$ cat src/rtl/stopwatch_pkg.sv
// stopwatch_pkg: shared state, mode and BCD definitions for the stopwatch/timer controller.
package stopwatch_pkg;
   typedef enum logic [2:0] {IDLE, LOAD, RUN, PAUSE, DONE} state_t;
   localparam logic [1:0] MODE_SW0    = 2'b00;
   localparam logic [1:0] MODE_SWP    = 2'b01;
   localparam logic [1:0] MODE_TMRMAX = 2'b10;
   localparam logic [1:0] MODE_TMRP   = 2'b11;
   localparam logic [3:0] BCD_NINE    = 4'd9;
endpackage

$ cat src/rtl/bcd_updown_counter.sv
// bcd_updown_counter: loadable NUM_DIGITS-digit BCD up/down counter with a per-digit carry/borrow chain.
module bcd_updown_counter
   import stopwatch_pkg::*;
#(
   parameter int NUM_DIGITS = 4
) (
   input  logic                    clk,
   input  logic                    reset,
   input  logic                    load,
   input  logic [4*NUM_DIGITS-1:0] load_val,
   input  logic                    en,
   input  logic                    up,
   output logic [4*NUM_DIGITS-1:0] q,
   output logic                    at_max,
   output logic                    at_zero
);
   logic [NUM_DIGITS-1:0]   c;
   logic [4*NUM_DIGITS-1:0] nxt;
   // c[i] is the carry (up) or borrow (down) into digit i
   always_comb begin
      c = NUM_DIGITS'(1);
      for (int i = 1; i < NUM_DIGITS; i++)
         c[i] = c[i-1] & (up ? q[4*(i-1) +: 4] == BCD_NINE : q[4*(i-1) +: 4] == 4'd0);
      nxt = q;
      at_max = 1'b1;
      for (int i = 0; i < NUM_DIGITS; i++) begin
         if (c[i])
            nxt[4*i +: 4] = up ? (q[4*i +: 4] == BCD_NINE ? 4'd0 : q[4*i +: 4] + 4'd1)
                               : (q[4*i +: 4] == 4'd0 ? BCD_NINE : q[4*i +: 4] - 4'd1);
         at_max &= q[4*i +: 4] == BCD_NINE;
      end
   end
   assign at_zero = q == '0;
   always_ff @(posedge clk or negedge reset)
      if (!reset)
         q <= '0;
      else if (load)
         q <= load_val;
      else if (en)
         q <= nxt;
endmodule

$ cat src/rtl/stopwatch_timer_fsm.sv
// stopwatch_timer_fsm: stopwatch/countdown controller with BCD count, lap display hold
// and edge-detected start/lap buttons.
module stopwatch_timer_fsm
   import stopwatch_pkg::*;
#(
   parameter int NUM_DIGITS    = 4,
   parameter int PRESET_DIGITS = 2,
   parameter bit WRAP_UP       = 1'b0
) (
   input  logic                       clk,
   input  logic                       reset,
   input  logic                       tick,
   input  logic                       clr,
   input  logic                       btn_start,
   input  logic                       btn_lap,
   input  logic [1:0]                 mode,
   input  logic [4*PRESET_DIGITS-1:0] preset,
   output logic [4*NUM_DIGITS-1:0]    count,
   output logic [4*NUM_DIGITS-1:0]    display,
   output logic                       running,
   output logic                       done,
   output logic                       lap_active,
   output logic [2:0]                 state_dbg
);
   localparam int W = 4*NUM_DIGITS;
   localparam logic [W-1:0] ALL9    = {NUM_DIGITS{BCD_NINE}};
   localparam logic [W-1:0] UP_LAST = ALL9 - W'(1);
   localparam logic [W-1:0] DN_LAST = W'(1);

   state_t         state, nxt;
   logic           start_q, lap_q, start_p, lap_p, up_q, lap_d, at_max, at_zero, bad, term;
   logic [W-1:0]   hold, hold_d, start_val, pre_val;

   assign start_p = btn_start & ~start_q;
   assign lap_p   = btn_lap & ~lap_q;

   always_comb begin
      bad = 1'b0;
      pre_val = '0;
      for (int i = 0; i < PRESET_DIGITS; i++) begin
         bad |= preset[4*i +: 4] > BCD_NINE;
         pre_val[4*(i+NUM_DIGITS-PRESET_DIGITS) +: 4] = preset[4*i +: 4];
      end
      start_val = mode[0] ? (bad ? ALL9 : pre_val) : (mode == MODE_TMRMAX ? ALL9 : '0);
   end

   // terminal is detected one step early so DONE lands on the edge that reaches it
   assign term = tick & (up_q ? (!WRAP_UP && count == UP_LAST) : count == DN_LAST);

   always_comb begin
      nxt = state;
      lap_d = lap_active;
      hold_d = hold;
      if (clr) begin
         nxt = LOAD;
         lap_d = 1'b0;
      end else begin
         case (state)
            IDLE:  nxt = start_p ? LOAD : IDLE;
            LOAD:  nxt = !start_p ? LOAD : (up_q ? (!WRAP_UP && at_max) : at_zero) ? DONE : RUN;
            RUN:
               if (start_p)
                  nxt = PAUSE;
               else if (term) begin
                  nxt = DONE;
                  lap_d = 1'b0;
               end else if (lap_p) begin
                  lap_d = ~lap_active;
                  hold_d = lap_active ? hold : count;
               end
            PAUSE:
               if (start_p)
                  nxt = RUN;
               else if (lap_p)
                  lap_d = 1'b0;
            default: nxt = state;
         endcase
      end
   end

   always_ff @(posedge clk or negedge reset)
      if (!reset) begin
         state      <= IDLE;
         start_q    <= 1'b0;
         lap_q      <= 1'b0;
         up_q       <= 1'b1;
         lap_active <= 1'b0;
         hold       <= '0;
      end else begin
         state      <= nxt;
         start_q    <= btn_start;
         lap_q      <= btn_lap;
         up_q       <= nxt == LOAD ? ~mode[1] : up_q;
         lap_active <= lap_d;
         hold       <= hold_d;
      end

   bcd_updown_counter #(.NUM_DIGITS(NUM_DIGITS)) u_cnt (
      .clk      (clk),
      .reset    (reset),
      .load     (nxt == LOAD),
      .load_val (start_val),
      .en       (state == RUN && tick && !clr && !start_p),
      .up       (up_q),
      .q        (count),
      .at_max   (at_max),
      .at_zero  (at_zero)
   );

   assign display   = lap_active ? hold : count;
   assign running   = state == RUN;
   assign done      = state == DONE;
   assign state_dbg = state;
endmodule
$ cat config.mk
export PLATFORM = asap7
export DESIGN_NAME = stopwatch_timer_fsm
export DESIGN_NICKNAME = d
export VERILOG_FILES = /design/src/rtl/stopwatch_pkg.sv /design/src/rtl/bcd_updown_counter.sv /design/src/rtl/stopwatch_timer_fsm.sv
export SDC_FILE = /design/constraint.sdc
export NUM_CORES = 1
export LEC_CHECK = 0
export ABC_AREA = 0
export BUFFER_PORTS_ARGS = -buffer_cell BUFx3_ASAP7_75t_R
export CORE_MARGIN = 1.5
export CORE_UTILIZATION = 58
export CORNER = BC
export DETAILED_ROUTE_END_ITERATION = 7
export GPL_TIMING_DRIVEN = 0
export PLACE_DENSITY_LB_ADDON = 0.15
export SLEW_MARGIN = 5
export SYNTH_ARGS = -nofsm -noshare
export SYNTH_HDL_FRONTEND = slang
export SYNTH_SLANG_ARGS = --single-unit
$ cat constraint.sdc
# times in ps, capacitances in fF
create_clock -name clk -period 310 [get_ports clk]
set_input_delay 15.5 -clock clk [delete_from_list [all_inputs] [get_ports clk]]
set_output_delay 15.5 -clock clk [all_outputs]
set_load 2 [all_outputs]
# Word level (Yosys, flattened, before mapping)
# Cells that the tools add are included.
# W data, S select, Z words.
# word_totals
ff_bits	39
in_bits	16
elab_cells	114
# op_classes
n_addsub	8
order_cmp	2
eq_ne	16
n_mux	41
n_bitwise	16
n_reduce_logical	21
# ops
operator	count
$mux W16	6
$mux W4	15
$mux W3	6
$add A4 B1 Y4 const B	4
$eq A16 B1 Y1 const B	1
$eq A16 B16 Y1 const B	1
$eq A4 B4 Y1 const B	4
$logic_not A16 Y1	1
$logic_not A4 Y1	4
$sub A4 B1 Y4 const B	4
$mux W1	12
$pmux W3 S4	1
$reduce_and A5 Y1	2
$ne A3 B3 Y1 const B	3
$and A1 B1 Y1	8
$gt A4 B4 Y1 const B	2
$reduce_bool A2 Y1	4
$not A1 Y1	7
$eq A3 B1 Y1 const B	2
$eq A3 B2 Y1 const B	2
$reduce_and A2 Y1	3
$ne A4 B2 Y1 const B	1
$eq A3 B3 Y1 const B	1
$logic_and A1 B1 Y1	3
6 further kinds	7

# Logic depth before layout (Yosys ltp)
# Gate-level depths: netlist of the first run.
# logic_depth
word_depth	12
depth_mapped	9

# Cells and area by module
# From an unflattened synthesis of the first run, not the netlist that was laid out.
# hier_totals
cells_unflattened	384
hier_area_um2	47.356
# modules_own_cells
mod	instances	cells_each	area_each_um2	seq_area_each_um2
bcd_updown_counter	1	212	25.340	6.065
stopwatch_timer_fsm	1	172	22.016	8.719

# Worst setup path after synthesis of the first run
# No wires, ideal clock.
# synth_path
kind	register -> register
start	register u_cnt.q[4]
end	register hold[2]
setup_ps	14.6
arrival_ps	226.7
setup_slack_ps	68.7
path_stages_with_launch	10
n_path_buf	2
cell_sequence	DFFASRHQNx1 > BUFx4f > NOR3x1 > OA211x2 > AND4x2 > AND5x2 > OR4x2 > BUFx4f > NAND2x1 > OA21x2
# synth_between
elab_chain_len	5
elab_cells_between_ends	6
cone_classes	eq/ne: 2; mux: 1; bitwise: 2; reduce/logical: 1
# synth_lines
item	line	rtl
start, declared	bcd_updown_counter.sv:13	output logic [4*NUM_DIGITS-1:0] q,
start signal, assigned	bcd_updown_counter.sv:38	q <= load_val;
start signal, assigned	bcd_updown_counter.sv:40	q <= nxt;
$eq A16 B1 Y1 or $eq A16 B16 Y1 (tied branches)	stopwatch_timer_fsm.sv:48	assign term = tick & (up_q ? (!WRAP_UP && count == UP_LAST) : count == DN_LAST);
$mux W1 *	stopwatch_timer_fsm.sv:48	
$and A1 B1 Y1 *	stopwatch_timer_fsm.sv:48	
$not A1 Y1 (no line) *	--	
$reduce_and A5 Y1 (no line) *	--	
end signal, assigned	stopwatch_timer_fsm.sv:95	hold <= hold_d;
end, declared	stopwatch_timer_fsm.sv:32	logic [W-1:0] hold, hold_d, start_val, pre_val;
# Mark *: on every way between the ends. The rest lies on a longest branch, timed or not.
# A chain may end at the register's enable or synchronous reset.

# Worst setup path in the final report of the first run
# layout_path
start	register u_cnt.q[4]
end	register hold[15]
# Same word-level chain as after synthesis.

==> impl_metrics.py, run 1 <==
metrics = {
    "floorplan": {
        "die_h_um": 11.9,
        "rows": 32,
        "core-area_um2": 76.5,
        "fp.dieW_um": 11.9,
        "initial_utilization_pct": 59.8,
        "dieArea_um2": 141,
        "ios": 54,
    },
    "setup_path": {
        "worstPathRequired_ps": 339,
        "reg2reg_depth": 9,
        "start_kind": "register",
        "cp_data_arrival_time_ps": 292,
        "cpMostUsedCell": "BUFx4f",
        "timing.rr.start": "u_cnt.q[4]",
        "crit_fanout": 10,
        "startpoint": "u_cnt.q[4]",
        "ff2ff_setup_slack_ps": 47,
        "cp-endpoint": "hold[15]",
        "criticalPathCategory": "register to register",
        "worstSetupEndpointType": "register",
        "slowest_delay_ps": 48,
        "worst_r2r_endpoint": "hold[15]",
        "crit_chain": "BUFx4f, NOR3x1, OA211x2, AND4x2, AND5x2, OR4x2, BUFx4f, NAND2x1, OA21x2",
        "crit_path_top_delay_cell": "DFFASRHQNx1",
    },
    "logic_synthesis": {
        "ys.flop_type": "DFFASRHQNx1",
        "synth.area.top_cells": "DFFASRHQNx1 32%, OA21x2 12%, NAND2x1 9.8%, AO21x1 6.3%, AND4x1 3.6%",
        "ys_warn_count": 1,
        "async_flop_share_pct": 100,
        "yosysMostFrequentCell": "OA21x2",
        "synth_top_area_share_pct": 32.3,
        "synth-seq-cells": 39,
        "avgSynthCellArea_um2": 0.126,
        "synth_largest_area_cell": "DFFASRHQNx1",
        "synth_cells": 362,
        "synthTopCellsByCount": "55 x OA21x2, 51 x NAND2x1, 39 x DFFASRHQNx1",
        "synth_area_um2": 45.7,
        "synth.distinct_cells": 38,
        "yosysSeqAreaShare_pct": 32.3,
    },
    "clock_network": {
        "clk_pin_slew_ps": 26,
        "cts.sinks": 39,
        "cts-root-buf": "BUFx2",
        "cts_max_level": 2,
        "cts_tree": "done",
        "clkLatencyLatePin_ps": 41,
        "cts_buffer_depth": 2,
        "cts_setup_buffers": 0,
        "cts_made_buffers": 5,
    },
    "power_and_ir_drop": {
        "vdd_drop_max_v": 0.00295,
        "p_total_w": 0.000678,
        "leakage_nw": 34.7,
        "powerDensity_nw_per_um2": 12100,
    },
    "grt": {
        "grt_pass1_vias": 3515,
        "overflow": 0,
        "grt_max_degree": 37,
        "grt_pass1_wl_um": 1700,
        "gr-usage-all-layers_pct": 9.28,
    },
    "final_layout": {
        "nFillCells": 432,
        "n_antenna_cell": 0,
        "drive_above_1_share_pct": 42.9,
        "nets": 498,
        "area_growth_pct": 22.6,
    },
    "routing": {
        "drt_iter0_drc": 60,
        "drtAntennaViolNets": 0,
        "wirelength_um": 1050,
        "via_per_inst": 7.12,
        "drc": 0,
        "vias": 3897,
        "dr.pass1.iters": 4,
        "wire_per_inst_um": 1.93,
    },
    "placement": {
        "port_buffers": 53,
        "gp_routability_congestion": 0.548,
        "dpl.hpwl_um": 786,
    },
    "timing": {
        "finalSetupViolCount": 0,
        "tightest_slew_ps": 127,
        "finClkSkew_ps": 5.24,
        "slew_headroom_pct": 60.4,
        "fmax_mhz": 3800,
        "slew_violations": 0,
        "rsz0062_at_grt": "false",
        "finalSetupTns_ps": 0,
        "hold_viol_final": 0,
        "fin_crit_sh_pct": 84.8,
        "fin_crit_ps": 263,
    },
    "hold_path": {
        "hp-class": "input pin to register",
        "min_delay_path_depth": 3,
    },
    "outcome": {
        "outcome": "complete, no violations",
    },
    "run": {
        "drv_cap": 0,
    },
}
-- routing by layer --
metal	GRT usage, %	vias to the layer above	wire length [um]
M7	0	-	0
M6	0	0	0
M5	1.40	0	16
M4	2.05	28	118
M3	19.5	294	548
M2	21.8	2104	370
M1	-	1471	-
-- placed cells by master, fill, tap and decap left out, drive strengths merged --
master / Yosys / final
OA21: 55 / 55
INV: 33 / 35
OA211: 7 / 7
AOI211: 1 / 1
AOI21: 3 / 3
AOI22: 1 / 1
OR4: 9 / 9
XOR2: 2 / 2
XNOR2: 7 / 7
AND4: 17 / 17
AO21: 33 / 33
NAND2: 52 / 52
OR5: 2 / 2
OR3: 4 / 4
AO32: 2 / 2
OR2: 2 / 2
AND5: 8 / 8
AND3: 14 / 14
AO31: 2 / 2
DFFASRHQN: 39 / 39
TIEHI: 1 / 39
OA222: 1 / 1
AO221: 6 / 6
NOR3: 2 / 2
OAI21: 4 / 4
NOR2: 15 / 15
NAND3: 1 / 1
BUF: 29 / 110
AND2: 10 / 10
-- layout make-up --
class                      instances  area (um^2)  share of cell area, %
clock buffer                       6        0.437                  0.780
timing repair buffer              75         6.24                   11.1
tie                               39         1.71                   3.04
sequential                        39         14.8                   26.4
inverter                          33         1.50                   2.68
tap                               64         1.87                   3.33
buffer                            29         2.68                   4.78
multi-input combinational        260         26.7                   47.6
clock inverter                     2        0.146                  0.260
-- worst min-delay path by stage --
stage,from,endpoint
after floorplan,reset,up_q
after global placement,btn_lap,lap_q
after detailed placement,btn_lap,lap_q
after CTS,clr,state_dbg[0]
after global routing,clr,state_dbg[0]
final,clr,state_dbg[0]
-- critical path, delay by kind of cell (launching register included) --
family | cells | cell delay [ps]
flops | 1 | 48
buf+inv | 2 | 46
simple gates | 5 | 111
compound gates | 2 | 44
-- cell families (layout without fill, tap and decap cells) --
family | count (synthesis) | count (layout) | synth area share [%]
simple gates | 136 | 136 | 28.5
compound gates | 115 | 115 | 26.7
buf+inv | 62 | 145 | 9.15
flops | 39 | 39 | 32.3
xor+xnor | 9 | 9 | 3.16
other cells | 1 | 39 | 0.0957
-- through the flow --
stage	area, um^2	setup WS [ps]	hold slack [ps]	util (%)	instances
2_1_floorplan	47.4	68.7	-10.3	-	400
3_3_place_gp	53.9	56.0	16.4	70.4	517
3_5_place_dp	53.9	53.0	16.4	70.4	517
4_1_cts	56.1	49.3	1.97	73.3	547
5_1_grt	56.1	40.6	1.08	73.3	547
6_report	56.1	47.0	3.05	73.3	547
-- state kept, by name, indices dropped and copies added (netlist names) --
| register | flops |
|---|---|
| hold | 16 |
| u_cnt.q | 16 |
| state_dbg | 3 |
| lap_active | 1 |
| lap_q | 1 |
| start_q | 1 |
| up_q | 1 |
-- power breakdown --
part / switching [W] / internal [W]
sequential: 0.0000207 / 0.000191
clock: 0.0000656 / 0.0000296
combinational: 0.000188 / 0.000182
-- timing repair --
item	in CTS	in global routing
hold endpoints to repair	51	0
resized for setup	0	0
hold buffers	22	0
No activity file was read; power rests on OpenSTA's default activity.
==> inputs of run 2 (changes only) <==
clock period = 250 ps   (was 310 ps; I/O delays follow)
==> run 2 against run 1 <==
  * Wire length is 6.5% higher
  * Clock skew is 0.17 ps lower
  * Register-to-register slack worse by 45 ps
  * Largest power group unchanged
  * Critical endpoint is now u_cnt.q[13]
==> impl_metrics.py, run 2 (synthesized netlist as in run 1, its figures left out) <==
metrics = {
    "outcome": {
        "outcome": "complete, no violations",
    },
    "routing": {
        "wl_m2_um": 373,
        "drtAntennaViolNets": 0,
        "via_per_inst": 7.07,
        "vias": 4138,
        "wl_m4_um": 140,
        "drc": 0,
        "dr.pass1.iters": 4,
        "wire_per_inst_um": 1.92,
        "wirelength_um": 1120,
        "wl_m3_um": 588,
        "drt_iter0_drc": 118,
    },
    "timing": {
        "fin_crit_ps": 248,
        "tightest_slew_ps": 139,
        "rsz0062_at_grt": "true",
        "fin_hold_ws_ps": 1.97,
        "fin_crit_sh_pct": 99.1,
        "finalSetupViolCount": 0,
        "fmax_mhz": 4040,
        "finalSetupTns_ps": 0,
        "finClkSkew_ps": 5.08,
        "hold_viol_final": 0,
        "slew_headroom_pct": 56.5,
        "slew_violations": 0,
    },
    "placement": {
        "dpl.hpwl_um": 786,
        "port_buffers": 53,
        "placedCellCount": 517,
        "gp_routability_congestion": 0.548,
    },
    "grt": {
        "grt_pass1_wl_um": 1730,
        "grt_pass1_vias": 3572,
        "overflow": 0,
        "grt_max_degree": 39,
        "gr-usage-all-layers_pct": 9.37,
    },
    "final_layout": {
        "layout_commonest_cell": "BUFx3",
        "final_cells": 585,
        "layout_common_cells": "94 x BUFx3, 55 x OA21x2, 51 x NAND2x1",
        "nets": 536,
        "drive_above_1_share_pct": 47.2,
        "n_antenna_cell": 0,
        "area_growth_pct": 31.7,
    },
    "setup_path": {
        "reg2reg_depth": 9,
        "crit_chain": "BUFx3, AND5x2, AND4x1, NOR3x1, AOI211x1, AO221x2, BUFx6f, AND4x1, AO21x1",
        "crit_buf_inv": 2,
        "worstSetupEndpointType": "register",
        "worstPathRequired_ps": 277,
        "cp_data_arrival_time_ps": 275,
        "slowest_delay_ps": 55,
        "criticalPathCategory": "register to register",
        "startpoint": "u_cnt.q[8]",
        "worst_r2r_endpoint": "u_cnt.q[13]",
        "start_kind": "register",
        "crit_path_top_delay_cell": "DFFASRHQNx1",
        "ff2ff_setup_slack_ps": 2,
        "timing.rr.start": "u_cnt.q[8]",
        "path_delay_family": "simple AND/OR/NAND/NOR gates",
        "cpMostUsedCell": "AND4x1",
        "crit_fanout": 5,
    },
    "clock_network": {
        "cts_tree": "done",
        "clk_pin_slew_ps": 27,
        "clkLatencyLatePin_ps": 42,
        "cts_buffer_depth": 2,
        "cts_max_level": 2,
        "cts_made_buffers": 5,
        "cts.sinks": 39,
        "cts-root-buf": "BUFx2",
    },
    "hold_path": {
        "hold_end": "u_cnt.q[9]",
        "worstHoldStart": "preset[1]",
        "min_delay_path_depth": 4,
        "hp-class": "input pin to register",
    },
    "floorplan": {
        "ios": 54,
        "die_h_um": 11.9,
        "dieArea_um2": 141,
        "rows": 32,
        "initial_utilization_pct": 59.8,
        "core-area_um2": 76.5,
        "fp.dieW_um": 11.9,
    },
    "power_and_ir_drop": {
        "powerDensity_nw_per_um2": 15000,
        "leakage_nw": 40.1,
        "vdd_drop_max_v": 0.00458,
    },
    "run": {
        "drv_cap": 0,
    },
}
-- run 2: final cells by class --
type	instances	area, um^2
clock inverters	2	0.146
multi-input cells	260	26.9
fillers	391	16.3
repair buffers	113	9.67
flip-flops and latches	39	14.8
plain buffers	29	3.21
clock buffers	6	0.437
well taps	64	1.87
tie cells	39	1.71
inverters	33	1.52
-- run 2: how the worst max path moves through the flow --
stage | end | slack (ps) | cells past startpoint
after floorplan | hold[2] | 9 | 9
after global placement | hold[15] | -4 | 9
after detailed placement | hold[15] | -7 | 9
after CTS | hold[15] | 0.6 | 9
after global routing | u_cnt.q[13] | -3 | 9
final | u_cnt.q[13] | 2 | 9
-- run 2: tightest hold or removal path, delay by kind of cell --
kind                   cells  cell delay, ps
AOI/OAI and AO/OA          1              12
and+or+nand+nor            1              10
buffers and inverters      2              22
-- run 2: power by group --
part           switching [W]  internal (W)  total (W)
clock network      0.0000831     0.0000367   0.000120
registers          0.0000247      0.000237   0.000262
logic               0.000250      0.000271   0.000521
total               0.000358      0.000545   0.000903
-- run 2: stage by stage --
step | instance area, um^2 | utilization, % | setup WS, ps | power (W)
after detailed placement | 53.9 | 70.4 | -6.97 | 0.000719
after global routing | 60.2 | 78.7 | -2.64 | 0.000930
final | 60.2 | 78.7 | 2.27 | 0.000903
after CTS | 57.3 | 74.9 | 0.601 | 0.000857
after floorplan | 47.4 | - | 8.70 | 0.000618
after global placement | 53.9 | 70.4 | -4.03 | 0.000713
-- run 2: routing by layer --
| layer | vias up | share of wire (%) | GRT usage, % |
|---|---|---|---|
| M3 | 340 | 52 | 19.8 |
| M1 | 1547 | - | - |
| M2 | 2207 | 33 | 22.0 |
| M6 | 3 | 0 | 0 |
| M7 | - | 0 | 0 |
| M5 | 3 | 1.7 | 1.40 |
| M4 | 38 | 12 | 2.03 |
-- run 2: what timing repair did --
action                     4_1_cts  5_1_grt
setup endpoints to repair       26       31
hold buffers                    21        1
gates cloned                     2        1
gates resized for setup         12       11
hold endpoints to repair        51        1
pin swaps                        4       12
setup buffers                    9       26
==> inputs of run 3 (changes only) <==
CELL_PAD_IN_SITES_DETAIL_PLACEMENT = 0   (was unset)
CELL_PAD_IN_SITES_GLOBAL_PLACEMENT = 1   (was unset)
CORE_UTILIZATION = 46   (was 58)
==> run 3 against run 2 <==
  * Die area up 19%
  * Final area down 0.90%
  * Final cell count down 0.17%
  * Critical endpoint is now hold[5]
==> impl_metrics.py, run 3 (synthesized netlist as in run 1, its figures left out) <==
metrics = {
    "outcome": {
        "outcome": "complete, no violations",
    },
    "grt": {
        "grt_max_degree": 39,
        "overflow": 0,
        "grt_pass1_wl_um": 1780,
        "gr-usage-all-layers_pct": 8.12,
        "grt_pass1_vias": 3605,
    },
    "setup_path": {
        "worstPathRequired_ps": 280,
        "path_depth": 9,
        "cpMostUsedCell": "BUFx6f",
        "cp_data_arrival_time_ps": 276,
        "criticalPathCategory": "register to register",
        "crit_path_top_delay_cell": "DFFASRHQNx1",
        "ff2ff_setup_slack_ps": 4,
        "path_delay_family": "simple AND/OR/NAND/NOR gates",
        "crit_fanout": 8,
        "timing.rr.start": "u_cnt.q[14]",
        "worstSetupEndpointType": "register",
        "slowest_delay_ps": 46,
        "startpoint": "u_cnt.q[14]",
        "cp-endpoint": "hold[5]",
        "reg2reg_depth": 9,
        "crit_chain": "BUFx6f, AND4x1, AND4x1, AO21x2, AND5x2, OR4x2, BUFx6f, BUFx6f, OA21x2",
        "worst_r2r_endpoint": "hold[5]",
        "crit_buf_inv": 3,
        "start_kind": "register",
    },
    "routing": {
        "wl_m4_um": 105,
        "wl_m3_um": 560,
        "drtAntennaViolNets": 0,
        "via_per_inst": 6.72,
        "drc": 0,
        "wirelength_um": 1130,
        "wire_per_inst_um": 1.93,
        "wl_m2_um": 434,
        "vias": 3926,
        "dr.pass1.iters": 4,
        "drt_iter0_drc": 89,
    },
    "final_layout": {
        "n_antenna_cell": 0,
        "drive_above_1_share_pct": 47.1,
        "layout_commonest_cell": "BUFx3",
        "layout_common_cells": "89 x BUFx3, 55 x OA21x2, 51 x NAND2x1",
        "nets": 527,
        "area_growth_pct": 30.5,
    },
    "power_and_ir_drop": {
        "leakage_nw": 39.3,
        "p_total_w": 0.000924,
        "p_sw_w": 0.000354,
        "clock_power_share_pct": 17.4,
        "pwr-share-comb_pct": 54.3,
        "powerDensity_nw_per_um2": 15500,
        "seq_power_share_pct": 28.3,
        "switching_share_pct": 38.3,
        "intPower_w": 0.000570,
        "vdd_drop_max_v": 0.00453,
    },
    "timing": {
        "slew_violations": 0,
        "finClkSkew_ps": 4.15,
        "tightest_slew_ps": 135,
        "fin_crit_sh_pct": 98.5,
        "fmax_mhz": 4060,
        "fin_crit_ps": 246,
        "finalSetupViolCount": 0,
        "rsz0062_at_grt": "true",
        "slew_headroom_pct": 57.8,
        "fin_hold_ws_ps": 0.330,
        "hold_viol_final": 0,
    },
    "placement": {
        "gp_routability_congestion": 0.529,
        "port_buffers": 53,
        "dpl.hpwl_um": 802,
    },
    "floorplan": {
        "core-area_um2": 96.6,
        "ios": 54,
        "rows": 36,
        "dieArea_um2": 168,
        "fp.dieW_um": 13.0,
        "initial_utilization_pct": 47.3,
        "die_h_um": 13.0,
    },
    "hold_path": {
        "hp-class": "input pin to register",
    },
    "clock_network": {
        "cts-root-buf": "BUFx2",
        "cts_tree": "done",
        "cts_max_level": 2,
        "clk_pin_slew_ps": 29,
        "cts_made_buffers": 5,
        "cts_buffer_depth": 2,
        "clkLatencyLatePin_ps": 41,
        "cts.sinks": 39,
    },
    "run": {
        "drv_cap": 0,
    },
}
[run 3: cell count changes in the layout (fill, tap and decap cells not counted), sizes merged]
cell / previous run / this run
INV: 35 / 34
BUF: 148 / 140
[run 3: worst register-to-register path: stages, from the launching register on]
cell	delay, ps
DFFASRHQNx1	46
BUFx6f	17
AND4x1	29
AND4x1	24
AO21x2	15
AND5x2	31
OR4x2	23
BUFx6f	21
BUFx6f	14
OA21x2	15
[run 3: power groups by stage]
stage / Combinational (W) / Sequential, W / Clock (W)
after floorplan: 0.000352 / 0.000266 / 0
after CTS: 0.000490 / 0.000262 / 0.000161
after detailed placement: 0.000451 / 0.000269 / 0
after global routing: 0.000523 / 0.000264 / 0.000167
after global placement: 0.000449 / 0.000269 / 0
final: 0.000501 / 0.000262 / 0.000161
[run 3: what timing repair did]
| item | 4_1_cts | 5_1_grt |
|---|---|---|
| endpoints found under the setup margin | 28 | 29 |
| pin swaps | 4 | 9 |
| cloned | 1 | 1 |
| setup buffers | 16 | 11 |
| gates resized for setup | 11 | 12 |
| hold buffers | 22 | 0 |
| hold endpoints to repair | 51 | 0 |
[run 3: cell type report]
| type | count | area (um^2) |
|---|---|---|
| Multi-Input combinational cell | 260 | 26.8 |
| Buffer | 29 | 3.06 |
| Tap cell | 72 | 2.10 |
| Timing Repair Buffer | 104 | 8.89 |
| Clock inverter | 1 | 0.0729 |
| Fill cell | 566 | 36.9 |
| Tie cell | 39 | 1.71 |
| Clock buffer | 7 | 0.773 |
| Inverter | 33 | 1.53 |
| Sequential cell | 39 | 14.8 |
[run 3: through the flow]
step                      cell area (um^2)  instances  utilization, %  setup WS (ps)  setup TNS (ps)
after floorplan                       47.4        400               -           8.70               0
after global placement                54.1        525            56.0          -6.60            -108
after detailed placement              54.1        525            56.0          -7.27            -109
after CTS                             58.4        572            60.4          0.331               0
after global routing                  59.7        584            61.8          -1.31           -5.21
final                                 59.7        584            61.8           3.84               0
[run 3: how the worst min path moves through the flow]
stage / depth (start not counted) / startpoint / end
final: 3 / mode[0] / u_cnt.q[8]
after global routing: 3 / mode[0] / u_cnt.q[8]
after CTS: 3 / mode[0] / u_cnt.q[8]
after detailed placement: 1 / btn_lap / lap_q
after global placement: 1 / btn_lap / lap_q
after floorplan: 0 / reset / up_q
[run 3: routing by layer]
| layer | global-route usage (%) | part of all wire [%] |
|---|---|---|
| M7 | 0 | 0 |
| M5 | 1.59 | 2.1 |
| M2 | 19.6 | 39 |
| M3 | 16.2 | 50 |
| M4 | 2.12 | 9.3 |
| M6 | 0 | 0 |
